## src/rtl/dbg_bus_arbiter.sv

```systemverilog
// Arbiter sharing the data-memory port and register-file debug port between
// the pipeline and the debugger; drains in-flight pipeline accesses first.
module dbg_bus_arbiter #(
   parameter int TIMEOUT = 1023
) (
   input  logic        clk,
   input  logic        reset,
   input  logic        dbg_valid,
   input  logic        dbg_mem_rd,
   input  logic        dbg_mem_wr,
   input  logic        dbg_rf_rd,
   input  logic        dbg_rf_wr,
   input  logic [31:0] dbg_addr,
   input  logic [31:0] dbg_d_in,
   input  logic        mcu_paused,
   output logic        dbg_busy,
   output logic [31:0] dbg_d_rd,
   output logic        dbg_error,
   input  logic        cpu_mem_req,
   input  logic        cpu_mem_we,
   input  logic [31:0] cpu_mem_addr,
   input  logic [31:0] cpu_mem_wdata,
   output logic [31:0] cpu_mem_rdata,
   output logic        cpu_mem_ack,
   output logic        cpu_stall,
   output logic        mem_en,
   output logic        mem_we,
   output logic [31:0] mem_addr,
   output logic [31:0] mem_wdata,
   input  logic [31:0] mem_rdata,
   input  logic        mem_ack,
   output logic [4:0]  rf_addr,
   output logic        rf_we,
   output logic [31:0] rf_wdata,
   input  logic [31:0] rf_rdata
);

   localparam int CW = $clog2(TIMEOUT + 1);

   typedef enum logic [1:0] {IDLE, DRAIN, DBG_MEM, DBG_RF} state_t;

   state_t        state_q, state_d;
   logic          cpu_pend_q, cpu_pend_d;
   logic [CW-1:0] cnt_q, cnt_d;
   logic [31:0]   d_rd_q, d_rd_d;
   logic          err_q, err_d;
   logic          op_wr_q, op_wr_d;
   logic          op_rf_q, op_rf_d;
   logic [31:0]   addr_q, addr_d;
   logic [31:0]   data_q, data_d;

   logic [3:0]    ops;
   logic          oneHot;
   logic          isRf;
   logic          fwdCpu;

   assign ops    = {dbg_mem_rd, dbg_mem_wr, dbg_rf_rd, dbg_rf_wr};
   assign oneHot = (ops != 4'd0) && ((ops & 4'(ops - 4'd1)) == 4'd0);
   assign isRf   = dbg_rf_rd | dbg_rf_wr;

   always_comb begin
      state_d     = state_q;
      cpu_pend_d  = cpu_pend_q;
      cnt_d       = '0;
      d_rd_d      = d_rd_q;
      err_d       = 1'b0;
      op_wr_d     = op_wr_q;
      op_rf_d     = op_rf_q;
      addr_d      = addr_q;
      data_d      = data_q;
      fwdCpu      = 1'b0;
      mem_en      = 1'b0;
      mem_we      = 1'b0;
      mem_addr    = 32'h0;
      mem_wdata   = 32'h0;
      cpu_mem_ack = 1'b0;
      cpu_stall   = 1'b0;
      rf_addr     = 5'h0;
      rf_we       = 1'b0;
      rf_wdata    = 32'h0;

      case (state_q)
         IDLE: begin
            fwdCpu = 1'b1;
            if (dbg_valid) begin
               if (!oneHot) begin
                  err_d = 1'b1;
               end else if (isRf && !mcu_paused) begin
                  err_d = 1'b1;
               end else if (!isRf && (dbg_addr[1:0] != 2'b00)) begin
                  err_d = 1'b1;
               end else begin
                  op_wr_d = dbg_mem_wr | dbg_rf_wr;
                  op_rf_d = isRf;
                  addr_d  = dbg_addr;
                  data_d  = dbg_d_in;
                  if (cpu_pend_q) begin
                     state_d = DRAIN;
                  end else begin
                     // Debugger wins a same-cycle tie: the pipeline request is held back.
                     state_d   = isRf ? DBG_RF : DBG_MEM;
                     fwdCpu    = 1'b0;
                     cpu_stall = 1'b1;
                  end
               end
            end
         end
         DRAIN: begin
            fwdCpu = 1'b1;
            if (mem_ack) begin
               state_d = op_rf_q ? DBG_RF : DBG_MEM;
            end
         end
         DBG_MEM: begin
            cpu_stall = 1'b1;
            mem_en    = 1'b1;
            mem_we    = op_wr_q;
            mem_addr  = addr_q;
            mem_wdata = data_q;
            if (mem_ack) begin
               if (!op_wr_q) begin
                  d_rd_d = mem_rdata;
               end
               state_d = IDLE;
            end else if (cnt_q == CW'(TIMEOUT - 1)) begin
               err_d   = 1'b1;
               state_d = IDLE;
            end else begin
               cnt_d = cnt_q + 1'b1;
            end
         end
         DBG_RF: begin
            cpu_stall = 1'b1;
            rf_addr   = addr_q[4:0];
            rf_we     = op_wr_q;
            rf_wdata  = op_wr_q ? data_q : 32'h0;
            if (!op_wr_q) begin
               d_rd_d = rf_rdata;
            end
            state_d = IDLE;
         end
         default: state_d = IDLE;
      endcase

      if (fwdCpu) begin
         mem_en      = cpu_mem_req;
         mem_we      = cpu_mem_we;
         mem_addr    = cpu_mem_addr;
         mem_wdata   = cpu_mem_wdata;
         cpu_mem_ack = mem_ack;
         if (mem_ack) begin
            cpu_pend_d = 1'b0;
         end else if (cpu_mem_req) begin
            cpu_pend_d = 1'b1;
         end
      end
   end

   always_ff @(posedge clk) begin
      if (reset) begin
         state_q    <= IDLE;
         cpu_pend_q <= 1'b0;
         cnt_q      <= '0;
         d_rd_q     <= 32'h0;
         err_q      <= 1'b0;
         op_wr_q    <= 1'b0;
         op_rf_q    <= 1'b0;
         addr_q     <= 32'h0;
         data_q     <= 32'h0;
      end else begin
         state_q    <= state_d;
         cpu_pend_q <= cpu_pend_d;
         cnt_q      <= cnt_d;
         d_rd_q     <= d_rd_d;
         err_q      <= err_d;
         op_wr_q    <= op_wr_d;
         op_rf_q    <= op_rf_d;
         addr_q     <= addr_d;
         data_q     <= data_d;
      end
   end

   assign dbg_busy      = (state_q != IDLE);
   assign dbg_error     = err_q;
   assign dbg_d_rd      = d_rd_q;
   assign cpu_mem_rdata = mem_rdata;

endmodule

```

## config.mk

```make
export PLATFORM = ihp-sg13g2
export DESIGN_NAME = dbg_bus_arbiter
export DESIGN_NICKNAME = d
export VERILOG_FILES = /design/src/rtl/dbg_bus_arbiter.sv
export SDC_FILE = /design/constraint.sdc
export NUM_CORES = 1
export LEC_CHECK = 0
export ABC_CLOCK_PERIOD_IN_PS = 1350
export BUFFER_PORTS_ARGS = -buffer_cell sg13g2_buf_2
export CAP_MARGIN = 20
export CORE_UTILIZATION = 45
export CTS_CLUSTER_DIAMETER = 40
export DETAILED_ROUTE_END_ITERATION = 12
export PLACE_DENSITY = 0.76
export SYNTH_ARGS = -nofsm -noshare
export SYNTH_HDL_FRONTEND = slang
export SYNTH_SLANG_ARGS = --single-unit
```

## constraint.sdc

```tcl
create_clock -name clk -period 1.35 [get_ports clk]
set_input_delay 0.135 -clock clk [delete_from_list [all_inputs] [get_ports clk]]
set_output_delay 0.135 -clock clk [all_outputs]
set_load 0.02 [all_outputs]
```

# Word-level counts from Yosys, hierarchy flattened

Index checks and enable logic that the tools add are counted.

Flip-flop bits (word level): 112
Input port bits: 203
Output and inout bits: 172

Add/sub/neg operators: 2
Equality and inequality tests: 13
Muxes and demuxes: 49
Bitwise gates (word level): 6
Reductions and logical operators: 18

Operator list:

| operator              | number |
|---|---|
| $mux 32               | 9 |
| $pmux 32 s2           | 1 |
| $mux 1                | 26 |
| $mux 2                | 8 |
| $ne 2x2->1 const B    | 8 |
| $add 10x1->10 const B | 1 |
| $eq 10x10->1 const B  | 1 |
| $pmux 2 s4            | 1 |
| $reduce_bool 2->1     | 4 |
| $pmux 1 s2            | 3 |
| $reduce_and 6->1      | 1 |
| $mux 5                | 1 |
| $reduce_and 5->1      | 1 |
| $and 4x4->4           | 1 |
| $eq 2x2->1 const B    | 2 |
| $logic_not 4->1       | 1 |
| $reduce_and 4->1      | 1 |
| $reduce_bool 4->1     | 1 |
| $reduce_or 4->1       | 1 |
| $sub 4x1->4 const B   | 1 |
| $logic_and 1x1->1     | 3 |
| $ne 3x3->1 const B    | 1 |
| $not 1->1             | 3 |
| $eq 2x1->1 const B    | 1 |
| 5 further kinds       | 7 |

# Depth between registers and ports, before layout

Gate-level depths: netlist (run 1).

Depth after elaboration: 9
Mapped depth: 8
Depth with buffers taken out: 4

# Worst setup path before layout (run 1)

Ideal clock, no wire load.

Kind: in2reg
Start point: in dbg_rf_rd
End point: reg op_wr_q
Arrival time: 1.050 ns
Data required time: 1.228 ns
Path slack: 0.178 ns
Stages on the path: 8
Buffers on the path: 4
Path through: or2_1 buf_4 or4_1 buf_4 a21oi_2 buf_16 buf_16 mux2_1

Word-level cells in the longest chain between the ends: 5
Elaborated cells on any way between the ends: 12
Those cells by class: add/sub: 1; bitwise: 4; reduce/logical: 7

RTL lines:

| what                                                 | RTL line | source |
|---|---|---|
| start, declared                                      | 11       | `input logic dbg_rf_rd,` |
| $sub 4x1->4 or $or 1x1->1 (tied branches)            | 58, 59   |  |
| $and 4x4->4 or $logic_not 1->1 (tied branches)       | 58, 90   |  |
| $logic_not 4->1 or $logic_and 1x1->1 (tied branches) | 58, 90   |  |
| $logic_and 1x1->1 or $not 1->1 (tied branches)       | n/a      |  |
| $reduce_and 5->1 (no source line) *                  | n/a      |  |
| end signal, assigned                                 | 176      | `op_wr_q <= op_wr_d;` |
| end, declared                                        | 47       | `logic op_wr_q, op_wr_d;` |

Every way passes the cells marked *; elsewhere a longest branch is shown, timed or not.
A chain may end at the register's enable or synchronous reset.

# Worst setup path in the final report (run 1)

Start point: reg state_q[0]
End point: out mem_wdata[15]

Word-level cells in the longest chain between the ends: 3
Elaborated cells on any way between the ends: 6
Those cells by class: eq/ne: 2; mux: 3; reduce/logical: 1

RTL lines:

| what                                  | RTL line | source |
|---|---|---|
| start, declared                       | 42       | `state_t state_q, state_d;` |
| start signal, assigned                | 171      | `state_q <= state_d;` |
| $eq 2x1->1 (tied with other cells)    | 82       | `case (state_q)` |
| $pmux 1 s2 or $mux 32 (tied branches) | 82       |  |
| $mux 32 *                             | 145      | `if (fwdCpu) begin` |
| end, declared                         | 29       | `output logic [31:0] mem_wdata,` |

Marks and branches as above.

==> results of run 1 <==
## layer usage
| metal | global-route usage, % | vias to the layer above |
|---|---|---|
| Metal1 | - | 3787 |
| Metal2 | 24.4 | 3081 |
| Metal3 | 17.7 | 91 |
| Metal4 | 0 | 2 |
| Metal5 | 0 | - |
## area by class of cell
| class | count | area (um^2) |
|---|---|---|
| sequential | 112 | 5490 |
| inverter | 3 | 29.0 |
| clock buffer | 17 | 749 |
| multi-input combinational | 636 | 6400 |
| timing repair buffer | 511 | 5190 |
| tie | 112 | 813 |
| fill | 1442 | 9510 |
## worst max-delay path, stage by stage (launching register included)
cell	delay (ns)
dfrbpq_2	0.19
buf_1	0.11
nor2_2	0.15
buf_8	0.12
buf_2	0.11
nand2_1	0.08
o21ai_1	0.07
buf_2	0.14
## path summary, 6_finish.rpt
path | from | to | slack [ns] | depth (start not counted)
hold / removal | dbg_addr[11] | addr_q[11] | 0.09 | 3
hold reg to reg | dbg_d_rd[25] | dbg_d_rd[25] | 0.31 | 2
setup reg to reg | state_q[0] | dbg_d_rd[11] | 0.10 | 9
setup / recovery | state_q[0] | mem_wdata[15] | -0.07 | 7
## synth_stat cells, drive strengths merged
cell type,number
nand2,137
nor2b,134
dfrbpq,112
buf,103
mux2,98
nor2,81
o21ai,69
and2,42
nor3,34
nand3,8
xor2,8
inv,3
nand2b,3
nand4,3
or2,3
a21o,2
a21oi,2
a22oi,2
and3,2
and4,2
nor4,2
a221oi,1
or3,1
or4,1
tiehi,1
xnor2,1
## stage by stage
stage,util (%),setup WS (ns)
after floorplan,-,0.178
after global placement,60.4,0.0699
after detailed placement,60.5,0.00850
after CTS,64.7,-0.0564
after global routing,66.2,-0.167
final,66.2,-0.0709
## report_power, final
group,switching (mW),internal (mW)
Sequential,0.0223,4.56
Clock,0.908,1.77
Combinational,0.480,0.489
Total,1.41,6.83
## what timing repair did
action | in CTS | in global routing
setup buffers | 20 | 9
gates cloned | 0 | 0
endpoints found under the setup margin | 98 | 108
gates resized for setup | 53 | 40
pin swaps | 26 | 15
## flip-flops by register name, indices dropped and copies added (netlist names)
register,cells
cpu_pend_q,1
dbg_d_rd,32
dbg_error,1
addr_q,32
op_rf_q,1
op_wr_q,1
cnt_q,10
data_q,32
state_q,2
## cell families after synthesis
| family | after synthesis |
|---|---|
| AND/OR/NAND/NOR | 453 |
| flip-flops | 112 |
| buffers and inverters | 106 |
| multiplexers | 98 |
| AO/OA/AOI/OAI | 76 |
| XOR/XNOR | 9 |
| other | 1 |
==> results.json, run 1 <==
{
  "status": "complete, but fails checks",
  "failed_checks": "fanout limit, setup timing",
  "start_util_pct": 46.1,
  "cts-root-buf": "buf_8",
  "critPathLaunchType": "flip-flop",
  "dp_cells": 1350,
  "drv_fanout": 1,
  "power_mw": 8.24,
  "num_rows": 44,
  "p_leak_nw": 733,
  "cp_max_fo": 8,
  "tightestPinTransition_ns": 0.211,
  "diodes": 0,
  "drt-metal2-wl_mm": 17.6,
  "wl_metal3_mm": 16.1,
  "synth_top_area_share_pct": 42.3,
  "synth_comb_area_leader": "simple AND/OR/NAND/NOR gates",
  "yosys.area_share.simple_pct": 28.9,
  "max-clock-path-buffers": 2,
  "yosysUniqueCellTypes": 32,
  "ir_drop_mv": 8.39,
  "dr_wl_metal4_um": 588,
  "die_area_mm2": 0.0420,
  "p_per_area_mw_per_mm2": 441,
  "fin_crit_ns": 1.42,
  "die_height_um": 205,
  "layout.nets": 1596,
  "ys_top_cells_by_area": "dfrbpq_1, mux2_1, nor2b_1, nand2_1, o21ai_1",
  "cp_data_arrival_time_ns": 1.29,
  "cts_made_buffers": 17,
  "hold_class": "in -> reg",
  "syn2layout_area_growth_pct": 43.8,
  "io_pins": 375,
  "layout.cells.non_filler": 1391,
  "fin_area_mm2": 0.0187,
  "grt_pass1_wl_mm": 49.7,
  "final-hold-violation-count": 0,
  "crit_path_end_kind": "primary output",
  "syn_area_mm2": 0.0130,
  "synth-xor-area-share_pct": 1.01,
  "drt_iter0_drc": 299,
  "grt_max_degree": 17,
  "synth_largest_area_cell": "dfrbpq_1",
  "worstPathRequired_ns": 1.22,
  "avgViaCountPerCell": 5.00,
  "slew_violations": 0,
  "relSlewSlack_pct": 91.6,
  "layout-drive-gt1-share_pct": 33.5,
  "grt_pass1_vias": 7191,
  "synth.avg_cell_area_um2": 15.2,
  "maxCapViolCount": 0,
  "cts_tree": "built",
  "antenna_found_initial": 0,
  "first_pass_iters": 4,
  "ctsHtreeMaxLevel": 4,
  "gr-total-overflow": 0,
  "finalClockSkew_ns": 0.00796,
  "seq_area_frac_synth_pct": 42.3,
  "grt_usage_pct": 10.4,
  "coreArea_mm2": 0.0282,
  "crit_type": "reg -> out",
  "drc": 0,
  "port_buffers": 374,
  "die_x_um": 205,
  "finalSetupTns_ns": -2.02,
  "netlist_instances": 855,
  "place_area_mm2": 0.0170,
  "routed_wl_mm": 34.3,
  "clock_latency_ns": 0.30,
  "gp_congestion": 0.620,
  "wire_per_inst_um": 24.7,
  "ant_nets": 0,
  "layout.cells.most_common": "buf_2",
  "ys_ff_latch": 112,
  "cts.sinks": 112,
  "worst_setup_hold_path_clk_slew_ns": 0.03,
  "synthMuxAreaShare_pct": 13.7,
  "mostFrequentLayoutCells": "buf_2, nand2_1, nor2b_1",
  "synth_compound_area_share_pct": 5.52,
  "hold_slack_ns": 0.0895,
  "dp_hpwl_mm": 28.3,
  "hold_buffers": 0,
  "min_period_over_period_pct": 105,
  "setup_violations": 86,
  "grt_setup_unrepaired": "yes",
  "route.vias.total": 6961,
  "top_layer": "Metal5",
  "max_freq_mhz": 704,
  "ys_warn_count": 1,
  "nWellTaps": 0,
  "fin_ws_ns": -0.0709
}
No activity file was read; power rests on OpenSTA's default activity.
==> run 2: changes to the inputs <==
- REMOVE_ABC_BUFFERS: default -> 1
==> results.json, run 2 (same netlist as run 1, synthesis figures left out) <==
{
  "p_leak_nw": 731,
  "drt_iter0_drc": 279,
  "finalSetupTns_ns": -1.43,
  "power_frac_seq_pct": 55.7,
  "ant_nets": 0,
  "tightestPinTransition_ns": 0.196,
  "cp_max_fo": 4,
  "start_util_pct": 46.1,
  "antenna_found_initial": 0,
  "fin_util_pct": 65.9,
  "ctsHtreeMaxLevel": 4,
  "rrSetupSlack_ns": 0.10,
  "min_period_over_period_pct": 104,
  "wl_metal3_mm": 15.0,
  "slew_violations": 0,
  "grt_pass1_vias": 7158,
  "port_buffers": 374,
  "max-clock-path-buffers": 2,
  "failed_checks": "fanout limit, setup timing",
  "route.vias.total": 7041,
  "diodes": 0,
  "mostFrequentLayoutCells": "buf_2, nand2_1, nor2b_1",
  "worstPathRequired_ns": 1.22,
  "cts-root-buf": "buf_8",
  "grt_max_degree": 17,
  "final-hold-violation-count": 0,
  "hold_class": "in -> reg",
  "cp_data_arrival_time_ns": 1.27,
  "die_x_um": 205,
  "metal2_usage_pct": 25.3,
  "fin_crit_ns": 1.40,
  "syn2layout_area_growth_pct": 43.1,
  "finalClockSkew_ns": 0.00594,
  "gr-total-overflow": 0,
  "setup_violations": 61,
  "avgViaCountPerCell": 5.08,
  "grt_setup_unrepaired": "yes",
  "grt_usage_pct": 10.3,
  "num_rows": 44,
  "die_height_um": 205,
  "io_pins": 375,
  "worst_setup_hold_path_clk_slew_ns": 0.03,
  "drt-metal2-wl_mm": 18.2,
  "routed_wl_mm": 34.3,
  "timing.rr.end": "data_q[31]",
  "crit_path_end_kind": "primary output",
  "layout.cells.most_common": "buf_2",
  "layout-drive-gt1-share_pct": 33.5,
  "clock_latency_ns": 0.30,
  "gr-max-usage-layer": "Metal2",
  "first_pass_iters": 5,
  "die_area_mm2": 0.0420,
  "power_mw": 8.23,
  "cts_made_buffers": 17,
  "crit_type": "reg -> out",
  "critPathLaunchType": "flip-flop",
  "drv_fanout": 1,
  "p_per_area_mw_per_mm2": 443,
  "dp_hpwl_mm": 28.6,
  "hold_slack_ns": 0.0945,
  "grt_pass1_wl_mm": 49.1,
  "crit_path_end": "mem_wdata[3]",
  "power_frac_comb_pct": 11.9,
  "cts.sinks": 112,
  "sw_frac_of_total_pct": 16.9,
  "power_switching_mw": 1.39,
  "gp_congestion": 0.567,
  "cts_tree": "built",
  "reg2regPathDepth": 8,
  "relSlewSlack_pct": 92.2,
  "wire_per_inst_um": 24.7,
  "ir_drop_mv": 5.56,
  "r2r_start": "state_q[0]",
  "layout.nets": 1591,
  "coreArea_mm2": 0.0282,
  "status": "complete, but fails checks",
  "max_freq_mhz": 714,
  "nWellTaps": 0,
  "internal_power_mw": 6.83,
  "hold_buffers": 0,
  "dr_wl_metal4_mm": 1.08,
  "clkPwrFrac_pct": 32.4,
  "drc": 0,
  "cp-startpoint": "state_q[0]",
  "maxCapViolCount": 0,
  "gr-usage-metal4_pct": 0.201,
  "metal3_usage_pct": 16.6,
  "fin_ws_ns": -0.0511
}
-- run 2: cell types whose count changed in the layout (fill, tap and decap cells not counted), moves of 2 or more --
cell     delta
buf_1       -3
nand2_2     +3
buf_8       -4
buf_4       +2
nand2_1     -3
-- run 2: metrics by stage --
stage,setup WS [ns],cells,area (um^2)
detailed placement,0.0147,1355,17100
global placement,0.0524,1353,17100
finish,-0.0511,1386,18600
floorplan,-0.997,863,12700
global route,-0.154,1386,18600
CTS,-0.0638,1381,18200
-- run 2: worst min path at each step --
stage	from	endpoint	slack, ns	cells after the start
final	dbg_d_in[9]	data_q[9]	0.09	3
after global routing	dbg_d_in[14]	data_q[14]	0.05	3
after CTS	dbg_addr[23]	addr_q[23]	0.07	3
after detailed placement	dbg_d_rd[15]	dbg_d_rd[15]	0.30	2
after global placement	dbg_d_rd[20]	dbg_d_rd[20]	0.30	2
after floorplan	reset	dbg_d_rd[0]	0.19	1
-- run 2: cell type report --
type / count / area [um^2]
inverters: 3 / 18.1
repair buffers: 506 / 5100
flip-flops and latches: 112 / 5490
clock buffers: 17 / 749
tie cells: 112 / 813
multi-input cells: 636 / 6400
fillers: 1468 / 9610
-- run 2: what timing repair did --
action | CTS | global route
pin swaps | 3 | 43
setup buffers | 9 | 5
setup endpoints to repair | 100 | 83
resized for setup | 42 | 39
-- run 2: power groups by stage --
| stage | Combinational [mW] | Clock, mW | Sequential, mW |
|---|---|---|---|
| floorplan | 0.394 | 0 | 4.63 |
| global placement | 0.905 | 0 | 4.63 |
| detailed placement | 0.919 | 0 | 4.63 |
| CTS | 0.943 | 2.71 | 4.59 |
| global route | 1.05 | 2.83 | 4.59 |
| finish | 0.976 | 2.66 | 4.59 |
-- run 2: per-layer routing --
| layer | part of all wire, % | up-vias |
|---|---|---|
| Metal5 | 0.041 | - |
| Metal4 | 3.1 | 2 |
| Metal3 | 44 | 146 |
| Metal2 | 53 | 3104 |
| Metal1 | - | 3789 |
-- run 2: critical path, cell delays in order (launching register included) --
cell and delay, ns:
dfrbpq_2 0.20, buf_1 0.08, nor2_2 0.15, buf_8 0.13, buf_8 0.07, buf_8 0.06
nand2_1 0.08, o21ai_1 0.07, buf_2 0.14
